--- src/rtl/fib_responder_if.sv ---
// Call handshake between an initiator and the Fibonacci responder.
interface fib_responder_if #(
  parameter int unsigned WIDTH = 16
);
  logic             read;
  logic [WIDTH-1:0] a;
  logic [WIDTH-1:0] b;
  logic             write;
  logic             busy;

  modport master (
    output read,
    output a,
    input  b,
    input  write,
    input  busy
  );

  modport slave (
    input  read,
    input  a,
    output b,
    output write,
    output busy
  );
endinterface

--- src/rtl/fib_responder.sv ---
// Iterative Fibonacci responder: accepts n on a read strobe and returns fib(n)
// with a single-cycle write strobe n+1 cycles later. A read while running
// restarts the call; the aborted call never produces a write.
module fib_responder #(
  parameter int unsigned WIDTH = 16
) (
  input logic           clk,
  input logic           nrst,
  fib_responder_if.slave bus
);

  localparam logic StIdle = 1'b0;
  localparam logic StRun  = 1'b1;

  logic             state_q, state_d;
  logic [WIDTH-1:0] x_q, x_d;
  logic [WIDTH-1:0] y_q, y_d;
  logic [WIDTH-1:0] cnt_q, cnt_d;
  logic [WIDTH-1:0] b_q, b_d;
  logic             write_q, write_d;

  // Next-state: load on read (read always wins), step the pair, or complete.
  always_comb begin
    state_d = state_q;
    x_d     = x_q;
    y_d     = y_q;
    cnt_d   = cnt_q;
    b_d     = b_q;
    write_d = 1'b0;
    case (state_q)
      StIdle: begin
        if (bus.read) begin
          x_d     = '0;
          y_d     = {{(WIDTH-1){1'b0}}, 1'b1};
          cnt_d   = bus.a;
          state_d = StRun;
        end
      end
      StRun: begin
        if (bus.read) begin
          // Restart; also suppresses a completion due on this edge.
          x_d   = '0;
          y_d   = {{(WIDTH-1){1'b0}}, 1'b1};
          cnt_d = bus.a;
        end else if (cnt_q != '0) begin
          x_d   = y_q;
          y_d   = x_q + y_q;  // wraps mod 2^WIDTH
          cnt_d = cnt_q - 1'b1;
        end else begin
          b_d     = x_q;
          write_d = 1'b1;
          state_d = StIdle;
        end
      end
      default: state_d = StIdle;
    endcase
  end

  // State and output registers; reset aborts any call in flight.
  always_ff @(posedge clk or negedge nrst) begin
    if (!nrst) begin
      state_q <= StIdle;
      x_q     <= '0;
      y_q     <= '0;
      cnt_q   <= '0;
      b_q     <= '0;
      write_q <= 1'b0;
    end else begin
      state_q <= state_d;
      x_q     <= x_d;
      y_q     <= y_d;
      cnt_q   <= cnt_d;
      b_q     <= b_d;
      write_q <= write_d;
    end
  end

  // Outputs come straight from flops.
  assign bus.b     = b_q;
  assign bus.write = write_q;
  assign bus.busy  = (state_q == StRun);

endmodule

--- src/flat_wrapper.sv ---
// flat-port wrapper written by rule: the top's interface ports become plain ports
module fib_responder_flat 
#(
  parameter int unsigned WIDTH = 16
)
  (clk, nrst, bus_read, bus_a, bus_b, bus_write, bus_busy);
  fib_responder_if #(.WIDTH(WIDTH)) bus_i ();
  input logic clk;
  input logic nrst;
  input wire logic [$bits(bus_i.read)-1:0] bus_read;
  input wire logic [$bits(bus_i.a)-1:0] bus_a;
  output wire logic [$bits(bus_i.b)-1:0] bus_b;
  output wire logic [$bits(bus_i.write)-1:0] bus_write;
  output wire logic [$bits(bus_i.busy)-1:0] bus_busy;
  assign bus_i.read = bus_read;
  assign bus_i.a = bus_a;
  assign bus_b = bus_i.b;
  assign bus_write = bus_i.write;
  assign bus_busy = bus_i.busy;
  fib_responder #(.WIDTH(WIDTH)) u_core (.clk(clk), .nrst(nrst), .bus(bus_i));
endmodule
--- config.mk ---
export PLATFORM = asap7
export DESIGN_NAME = fib_responder_flat
export DESIGN_NICKNAME = d
export VERILOG_FILES = /design/src/rtl/fib_responder_if.sv /design/src/rtl/fib_responder.sv /design/src/flat_wrapper.sv
export SDC_FILE = /design/constraint.sdc
export NUM_CORES = 1
export LEC_CHECK = 0
export ABC_AREA = 1
export ABC_CLOCK_PERIOD_IN_PS = 580
export BUFFER_PORTS_ARGS = -buffer_cell BUFx3_ASAP7_75t_R
export CAP_MARGIN = 20
export CORE_UTILIZATION = 45
export CORNER = BC
export CTS_BUF_LIST = BUFx8_ASAP7_75t_R
export CTS_CLUSTER_SIZE = 8
export DETAILED_ROUTE_END_ITERATION = 7
export HOLD_SLACK_MARGIN = 12.0
export PLACE_DENSITY = 0.71
export SYNTH_ARGS = -nofsm -noshare
export SYNTH_HDL_FRONTEND = slang
export SYNTH_SLANG_ARGS = --single-unit
--- constraint.sdc ---
# times in ps, capacitances in fF
create_clock -name clk -period 580 [get_ports clk]
set_clock_uncertainty 10 [all_clocks]
set_input_delay 29 -clock clk [delete_from_list [all_inputs] [get_ports clk]]
set_output_delay 29 -clock clk [all_outputs]
set_load 1 [all_outputs]
==> summary.md, run 1 <==
| Metric | Value |
|---|---|
| TritonCTS clock tree | `built` |
| Worst VDD drop | `0.00126 V` |
| Final Hold Fails | `0` |
| WL/cell | `~1.5 um` |
| DR iter-0 viols | `between 70 and 80` |
| Largest net degree at the start of global routing | `67` |
| Yosys warnings | `1` |
| Die ar. | `about 210 um2` |
| Via count | `4,675` |
| Combinational share of power | `between 20% and 30%` |
| CTS root buf | `BUFx8` |
| Startpoint Class | `flop` |
| Util after Layout | `52.3%` |
| Post-CTS repair timing setup buffer count | `0` |
| Core footprint | `between 150 and 200 um2` |
| Net Sw Frac | `33.9%` |
| IO buf count | `36` |
| Post-route ant nets | `0` |
| Sw power | `116 uW` |
| Highest clock rate | `3060 MHz` |
| Diodes inserted | `0` |
| Initial Util | `between 40% and 50%` |
| Ys flop type | `DFFASRHQNx1` |
| First-pass GRT wire length | `a little over 2000 um` |
| Die Y-Extent | `14.6 um` |
| DP HPWL | `819 um` |
| Num CTS Buffers | `9` |
| Clk network pwr share | `about 43%` |
| Fin. max-slew vios | `0` |
| First-pass DRT Iterations | `2` |
| Post-synth cell types | `29` |
| M4 GRT Util | `2.04%` |
| Die W | `roughly 15 um` |
| Number of clock sinks | `66` |
| Clock Tree Buf Depth | `2` |
| Syn_area_per_cell | `0.127 um2` |
| Clock latency at the later pin of the worst-skew pair | `41 ps` |
| Nets | `681` |
| Layout cell share with drive strength beyond 1 | `19.0%` |
| Post-synth ARST share | `100%` |
| Status | `finished, final reports clean` |
| Vias in the first global route | `4,687` |
| CTS Hold Bufs | `17` |
| P_leak | `0.0409 uW` |
| Via density | `a little over 6` |
| Dominant cells by area after synthesis | `DFFASRHQNx1 35%, NAND2x1 13%, OAI21x1 13%` |
| Internal | `227 uW` |
| Setup_tns | `0 ps` |
| GR Util M2 | `16.0%` |
| Final worst slack | `approximately 250 ps` |
| # rows | `46` |
| Final period util | `56.3%` |
| P&R area growth vs syn | `14.0%` |
| CP Data Required Time | `596 ps` |
| Grt ovf | `0` |
| PD cells | `4220 nW/um2` |
| Worst min path class | `primary input to flop` |
| WL final | `1160 um` |
| Commonest non-fill, non-tap cell in the layout | `NAND2x1` |
| Clk slew on worst S/H paths | `12 ps` |
| I/O pin count | `37` |
| Part of the Yosys area used for sequential elements | `a little over a third` |
| Final number of setup-violating endpoints | `0` |
| Worst Setup End Kind | `flop` |
| RSZ-0062 raised after global routing | `false` |
| Worst slew pin tran | `around 210 ps` |
| Synthesized cell area | `a little over 70 um2` |
| Routability Congestion | `0.525` |
| Flop pwr share | `36.6%` |
| CP max FO | `48` |
| Post-synth top area cell | `DFFASRHQNx1` |
| Commonest non-fill, non-tap cells in the layout | `105 x NAND2x1, 82 x NOR2x1, 78 x OAI21x1` |
| Max-slew headroom | `34.5%` |
| Filler Cell Count | `845` |
| Period minus WS final | `327 ps` |
| Most used routing layer | `M2` |
| Reg area | `25.0 um2` |
| Multi-input logic area | `40.7 um2` |
| H-tree depth | `3` |
| Top-area cell type share of the netlist area | `35.0%` |
| Post_cts resized | `0` |
| Setup CP Type | `flop to flop` |
| #FFs+latches synth | `66` |
| Post-route DRC violation count | `0` |
| Max Cap Violations | `0` |
| Crit path DAT | `approximately 340 ps` |
| Gr usage total | `7.38%` |
| DP Worst Slack | `257 ps` |
| GR Util M3 | `about 16%` |
| Synthesized instance count | `560` |
-- per-layer routing --
layer / up-vias / routed length, um
M7: - / 0
M6: 0 / 0
M5: 0 / 24
M4: 25 / 73
M3: 175 / 606
M2: 2593 / 455
M1: 1882 / -
-- flip-flops by register name, indices dropped and copies added (netlist names) --
name / flops
u_core.bus.write: 1
u_core.y_q: 16
u_core.x_q: 16
u_core.bus.busy: 1
u_core.cnt_q: 16
u_core.bus.b: 16
-- worst max-delay path, cell delays in order (launching register included) --
cell	delay, ps
DFFASRHQNx1	52
NAND2x2	20
NOR2x2	17
NAND3x2	21
NOR3x1	21
NAND3x1	19
OAI21x1	15
NAND2x2	85
NOR2x1	24
NOR2x1	11
-- metrics by stage --
stage / hold WS [ps] / instances / instance area (um2) / total power [uW]
3_5_place_dp: 38.1 / 726 / 78.0 / 195
3_3_place_gp: 36.6 / 726 / 78.0 / 194
6_report: 14.3 / 759 / 81.4 / 343
4_1_cts: 13.4 / 759 / 81.4 / 347
2_1_floorplan: 2.10 / 625 / 74.2 / 184
5_1_grt: 13.9 / 759 / 81.4 / 357
-- power groups by stage --
| stage | clock, uW | combinational [uW] | sequential (uW) |
|---|---|---|---|
| after global routing | 156 | 74.0 | 126 |
| after CTS | 151 | 70.0 | 126 |
| after floorplan | 0 | 57.5 | 126 |
| after detailed placement | 0 | 67.1 | 128 |
| after global placement | 0 | 66.4 | 128 |
| final | 148 | 69.9 | 126 |
-- final timing paths --
kind	slack, ps	startpoint	endpoint	cells after the start
hold reg to reg	36	u_core.x_q[15]$_DFFE_PN0P_	u_core.bus.b[15]$_DFFE_PN0P_	1
setup reg to reg	253	u_core.cnt_q[0]$_DFFE_PN0P_	u_core.y_q[5]$_DFFE_PN0P_	9
setup / recovery	253	u_core.cnt_q[0]$_DFFE_PN0P_	u_core.y_q[5]$_DFFE_PN0P_	9
max in group asynchronous	510	nrst	u_core.cnt_q[5]$_DFFE_PN0P_	2
hold / removal	14	bus_a[12]	u_core.cnt_q[12]$_DFFE_PN0P_	6
min in group asynchronous	15	nrst	u_core.bus.b[10]$_DFFE_PN0P_	2
-- synthesized netlist by cell type, drive strengths merged (2+ instances only) --
cell	n
DFFASRHQN	66
OA22	2
NAND3	16
AND3	3
OR2	2
AND2	18
BUF	31
XOR2	15
XNOR2	4
INV	72
NAND2	107
OA21	9
AOI21	34
AO21	14
OAI21	78
NOR2	83
-- cells by family after synthesis --
| kind of cell | Yosys count | share of synthesized area [%] |
|---|---|---|
| AO/OA/AOI/OAI | 139 | 22.2 |
| XOR/XNOR | 19 | 4.27 |
| buffers and inverters | 103 | 7.92 |
| flip-flops | 66 | 35.0 |
| other | 1 | 0.0613 |
| AND/OR/NAND/NOR | 232 | 30.5 |
-- area by class of cell --
| class | count | area share, % |
|---|---|---|
| tie cells | 66 | 3.55 |
| inverters | 72 | 3.89 |
| repair buffers | 57 | 5.82 |
| flip-flops and latches | 66 | 30.8 |
| well taps | 92 | 3.30 |
| clock buffers | 10 | 2.15 |
| clock inverters | 6 | 0.484 |
| multi-input cells | 390 | 50.1 |
Power figures use the tool's default switching activity.
==> inputs of run 2 (changes only) <==
--- a/config.mk
+++ b/config.mk
@@ -6,7 +6,7 @@
 export NUM_CORES = 1
 export LEC_CHECK = 0
 export ABC_AREA = 1
-export ABC_CLOCK_PERIOD_IN_PS = 580
+export ABC_CLOCK_PERIOD_IN_PS = 324
 export BUFFER_PORTS_ARGS = -buffer_cell BUFx3_ASAP7_75t_R
 export CAP_MARGIN = 20
 export CORE_UTILIZATION = 45
==> constraint.sdc (replaced) <==
# times in ps, capacitances in fF
create_clock -name clk -period 324 [get_ports clk]
set_clock_uncertainty 10 [all_clocks]
set_input_delay 16.2 -clock clk [delete_from_list [all_inputs] [get_ports clk]]
set_output_delay 16.2 -clock clk [all_outputs]
set_load 1 [all_outputs]
==> summary.md, run 2 (synthesized netlist as in run 1, its figures left out) <==
| Metric | Value |
|---|---|
| Status | `finished, final reports clean` |
| Die W | `14.6 um` |
| Commonest non-fill, non-tap cells in the layout | `105 x NAND2x1, 82 x NOR2x1, 78 x OAI21x1` |
| Worst Setup End Kind | `flop` |
| Final period util | `87.6%` |
| Core footprint | `about 160 um2` |
| Clock Tree Buf Depth | `2` |
| First-pass DRT Iterations | `3` |
| Post-route DRC violation count | `0` |
| Clock latency at the later pin of the worst-skew pair | `roughly 42 ps` |
| Post-route ant nets | `0` |
| Final Power | `621 uW` |
| Number of clock sinks | `66` |
| Setup_tns | `0 ps` |
| Via count | `~4.8k` |
| Setup CP Type | `flop to flop` |
| Commonest non-fill, non-tap cell in the layout | `NAND2x1` |
| R2R cell count | `10` |
| DR iter-0 viols | `74` |
| Max-slew headroom | `62.3%` |
| P_leak | `0.0430 uW` |
| # rows | `46` |
| TritonCTS clock tree | `built` |
| Grt ovf | `0` |
| IO buf count | `36` |
| Largest net degree at the start of global routing | `37` |
| DP HPWL | `between 800 and 900 um` |
| Crit path DAT | `301 ps` |
| WL final | `1210 um` |
| PD cells | `7440 nW/um2` |
| CTS root buf | `BUFx8` |
| WL/cell | `1.55 um` |
| Fin. max-slew vios | `0` |
| Clk slew on worst S/H paths | `13 ps` |
| Gr usage total | `7.70%` |
| Worst VDD drop | `0.00219 V` |
| Max Cap Violations | `0` |
| Die Y-Extent | `14.6 um` |
| Period minus WS final | `between 200 and 300 ps` |
| Nets | `707` |
| Final Hold Fails | `0` |
| Post-CTS repair timing setup buffer count | `0` |
| First-pass GRT wire length | `between 2000 and 2500 um` |
| Worst slew pin tran | `about 120 ps` |
| Final number of setup-violating endpoints | `0` |
| Num CTS Buffers | `9` |
| Via density | `6.05` |
| Worst min path class | `primary input to flop` |
| Startpoint Class | `flop` |
| CP Data Required Time | `341 ps` |
| Hold path depth | `6` |
| Vias in the first global route | `4,779` |
| P&R area growth vs syn | `17.0%` |
| Highest clock rate | `around 3500 MHz` |
| H-tree depth | `3` |
| Die ar. | `213 um2` |
| Layout cell share with drive strength beyond 1 | `22.2%` |
| RSZ-0062 raised after global routing | `false` |
| CP max FO | `18` |
| I/O pin count | `37` |
| Diodes inserted | `0` |
| Initial Util | `45.9%` |
| Routability Congestion | `0.518` |
[run 2: cell count changes in the layout (fill, tap and decap cells not counted), sizes merged]
cell,before,now
BUF,67,92
INV,78,79
[run 2: path summary, 6_finish.rpt]
kind / start / slack, ps / end
worst min register to register: u_core.x_q[15]$_DFFE_PN0P_ / 34 / u_core.bus.b[15]$_DFFE_PN0P_
worst min-delay path: bus_a[4] / 13 / u_core.cnt_q[4]$_DFFE_PN0P_
worst max register to register: u_core.cnt_q[5]$_DFFE_PN0P_ / 40 / u_core.y_q[5]$_DFFE_PN0P_
worst max-delay path: u_core.cnt_q[5]$_DFFE_PN0P_ / 40 / u_core.y_q[5]$_DFFE_PN0P_
min in group asynchronous: nrst / 29 / u_core.y_q[13]$_DFFE_PN0P_
max in group asynchronous: nrst / 247 / u_core.bus.b[3]$_DFFE_PN0P_
[run 2: layout make-up]
class,count,area [um2]
fillers,815,72.1
multi-input cells,390,40.7
flip-flops and latches,66,25.0
repair buffers,83,6.94
inverters,72,3.16
tie cells,66,2.89
well taps,92,2.68
clock buffers,9,1.57
clock inverters,7,0.539
[run 2: power breakdown]
part	internal, uW	switching, uW	leakage (uW)	total [uW]
Clock	136	128	0.00174	265
Sequential	209	15.8	0.00695	225
Combinational	55.7	76.3	0.0343	132
[run 2: critical path: stages (launching register included)]
cell and delay, ps:
DFFASRHQNx1 54, NAND2x1 17, NOR2x1 19, NAND3x2 20, NOR3x1 21, NAND3x1 19
OAI21x1 15, NAND2x2 31, BUFx6f 26, NOR2x1 14, NOR2x1 8
[run 2: through the flow]
step | setup slack, ps | area (um2) | cells | hold WS [ps] | util (%)
2_1_floorplan | 68.9 | 74.2 | 625 | -10.7 | -
3_3_place_gp | 51.9 | 78.6 | 731 | 31.9 | 50.5
3_5_place_dp | 49.4 | 78.6 | 731 | 31.9 | 50.5
4_1_cts | 46.6 | 83.5 | 785 | 12.4 | 53.7
5_1_grt | 28.6 | 83.5 | 785 | 13.8 | 53.7
6_report | 40.1 | 83.5 | 785 | 13.3 | 53.7
[run 2: timing repair]
action | in CTS | in global routing
endpoints found under the hold margin | 83 | 0
hold buffers | 38 | 0
gates resized for setup | 0 | 0
endpoints found under the setup margin | 0 | 0
[run 2: metal layers]
layer  vias to the layer above  wire length (um)  global-route usage, %
M7                           -                 0                      0
M6                           0                 0                      0
M5                           0                25                   2.24
M4                          26                85                   2.15
M3                         176               637                   16.2
M2                        2614               465                   16.7
M1                        1934                 -                      -
==> inputs of run 3 (changes only) <==
--- a/config.mk
+++ b/config.mk
@@ -11,7 +11,7 @@
 export CAP_MARGIN = 20
 export CORE_UTILIZATION = 45
 export CORNER = BC
-export CTS_BUF_LIST = BUFx8_ASAP7_75t_R
+export CTS_BUF_LIST = BUFx4_ASAP7_75t_R BUFx8_ASAP7_75t_R BUFx16f_ASAP7_75t_R
 export CTS_CLUSTER_SIZE = 8
 export DETAILED_ROUTE_END_ITERATION = 7
 export HOLD_SLACK_MARGIN = 12.0
==> summary.md, run 3 (synthesized netlist as in run 1, its figures left out) <==
| Metric | Value |
|---|---|
| Most used cell, CP | `NOR2x1` |
| Number of clock sinks | `66` |
| Clock latency at the later pin of the worst-skew pair | `48 ps` |
| Worst slew pin tran | `224 ps` |
| Setup_tns | `0 ps` |
| Routability Congestion | `0.518` |
| DP Area | `just under 80 um2` |
| DP HPWL | `861 um` |
| Clock Tree Buf Depth | `2` |
| Worst path max stage delay | `56 ps` |
| Final worst slack | `41.4 ps` |
| Max-slew headroom | `~30%` |
| Nets | `721` |
| Wire length on M4 | `between 70 and 80 um` |
| Initial Util | `approximately 46%` |
| Post-route DRC violation count | `0` |
| Largest net degree at the start of global routing | `67` |
| CP bufs+invs | `1` |
| RSZ-0062 raised after global routing | `false` |
| Die W | `14.6 um` |
| Highest clock rate | `3540 MHz` |
| Period minus WS final | `283 ps` |
| Grt ovf | `0` |
| Die ar. | `213 um2` |
| Top delay family on crit path | `simple AND/OR/NAND/NOR gates` |
| Num CTS Buffers | `9` |
| IO buf count | `36` |
| Diodes inserted | `0` |
| CP Data Required Time | `348 ps` |
| Die Y-Extent | `14.6 um` |
| WL/cell | `1.52 um` |
| CTS root buf | `BUFx4` |
| Worst Setup End Kind | `flop` |
| # rows | `46` |
| Gr usage total | `7.70%` |
| Final Hold Fails | `0` |
| WL final | `around 1200 um` |
| First-pass GRT wire length | `around 2200 um` |
| Post-route cell area | `83.9 um2` |
| H-tree depth | `3` |
| Worst VDD drop | `approximately 0.0021 V` |
| Fin. max-slew vios | `0` |
| TritonCTS clock tree | `built` |
| Via count | `4,811` |
| Final number of setup-violating endpoints | `0` |
| Crit path DAT | `306 ps` |
| Post-CTS repair timing setup buffer count | `0` |
| Cell count after placement | `between 700 and 800` |
| DR iter-0 viols | `between 70 and 80` |
| Setup CP Type | `flop to flop` |
| P_leak | `0.0430 uW` |
| Final period util | `87.2%` |
| Max Cap Violations | `0` |
| Clk slew on worst S/H paths | `18 ps` |
| I/O pin count | `37` |
| Post-route ant nets | `0` |
| Startpoint Class | `flop` |
| PD cells | `6700 nW/um2` |
| Layout cell share with drive strength beyond 1 | `23.8%` |
| DR WL M3 | `approximately 660 um` |
| First-pass DRT Iterations | `3` |
| Wl on M2 | `458 um` |
| Final non-filler cell total | `799` |
| P&R area growth vs syn | `17.5%` |
| DP Worst Slack | `49.4 ps` |
| Vias in the first global route | `4,792` |
| Commonest non-fill, non-tap cells in the layout | `105 x NAND2x1, 82 x NOR2x1, 78 x OAI21x1` |
| Core footprint | `156 um2` |
| Worst min path class | `primary input to flop` |
| Highest-delay cell along the critical path | `DFFASRHQNx1` |
| Commonest non-fill, non-tap cell in the layout | `NAND2x1` |
| Util after Layout | `53.9%` |
| CP Cell Sequence | `NAND2x1 -> NOR2x1 -> NAND3x2 -> NOR3x1 -> NAND3x1 -> OAI21x1 -> NAND2x2 -> BUFx6f -> NOR2x1 -> NOR2x1` |
| CP max FO | `18` |
| Via density | `roughly 6.0` |
| Status | `finished, final reports clean` |
[run 3: cell types whose count changed in the layout (fill, tap and decap cells not counted), sizes merged]
| cell | change |
|---|---|
| BUF | +14 |
[run 3: timing repair]
action,CTS,global route
gates resized for setup,0,0
hold buffers,52,0
hold endpoints to repair,83,0
[run 3: area by class of cell]
type                            count  area, um2
Fill cell                         817       71.7
Multi-Input combinational cell    390       40.7
Sequential cell                    66       25.0
Timing Repair Buffer               97       7.96
Inverter                           72       3.16
Tie cell                           66       2.89
Tap cell                           92       2.68
Clock buffer                        9      0.919
Clock inverter                      7      0.539
[run 3: worst min-delay path: stages]
cell and delay [ps]:
BUFx2 11, BUFx3 11, BUFx2 12, INVx1 5
BUFx2 12, OAI21x1 6, AOI21x1 6, NOR2x1 7
[run 3: routing by layer]
metal,part of all wire (%),track usage [%],up-vias
M7,0,0,-
M6,0,0,0
M5,2.1,2.24,0
M4,6.4,2.09,24
M3,54,16.6,161
M2,38,16.4,2664
M1,-,-,1962
[run 3: per-stage QoR]
stage | hold slack [ps] | total power [uW]
2_1_floorplan | -10.7 | 329
3_3_place_gp | 31.9 | 349
3_5_place_dp | 31.9 | 351
4_1_cts | 14.7 | 566
5_1_grt | 16.6 | 585
6_report | 17.0 | 562
[run 3: report_power, final]
part	total [uW]	internal [uW]	switching (uW)
registers	224	208	15.8
logic	138	60.3	77.8
clock network	200	77.6	123
total	562	346	216
[run 3: path summary, 6_finish.rpt]
path,start,to,slack (ps),cells after the start
max,u_core.cnt_q[5]$_DFFE_PN0P_,u_core.y_q[5]$_DFFE_PN0P_,41,10
min,bus_a[12],u_core.cnt_q[12]$_DFFE_PN0P_,17,8
max reg2reg,u_core.cnt_q[5]$_DFFE_PN0P_,u_core.y_q[5]$_DFFE_PN0P_,41,10
min reg2reg,u_core.x_q[15]$_DFFE_PN0P_,u_core.bus.b[15]$_DFFE_PN0P_,34,1
max in group asynchronous,nrst,u_core.cnt_q[0]$_DFFE_PN0P_,238,3
min in group asynchronous,nrst,u_core.bus.b[10]$_DFFE_PN0P_,25,3
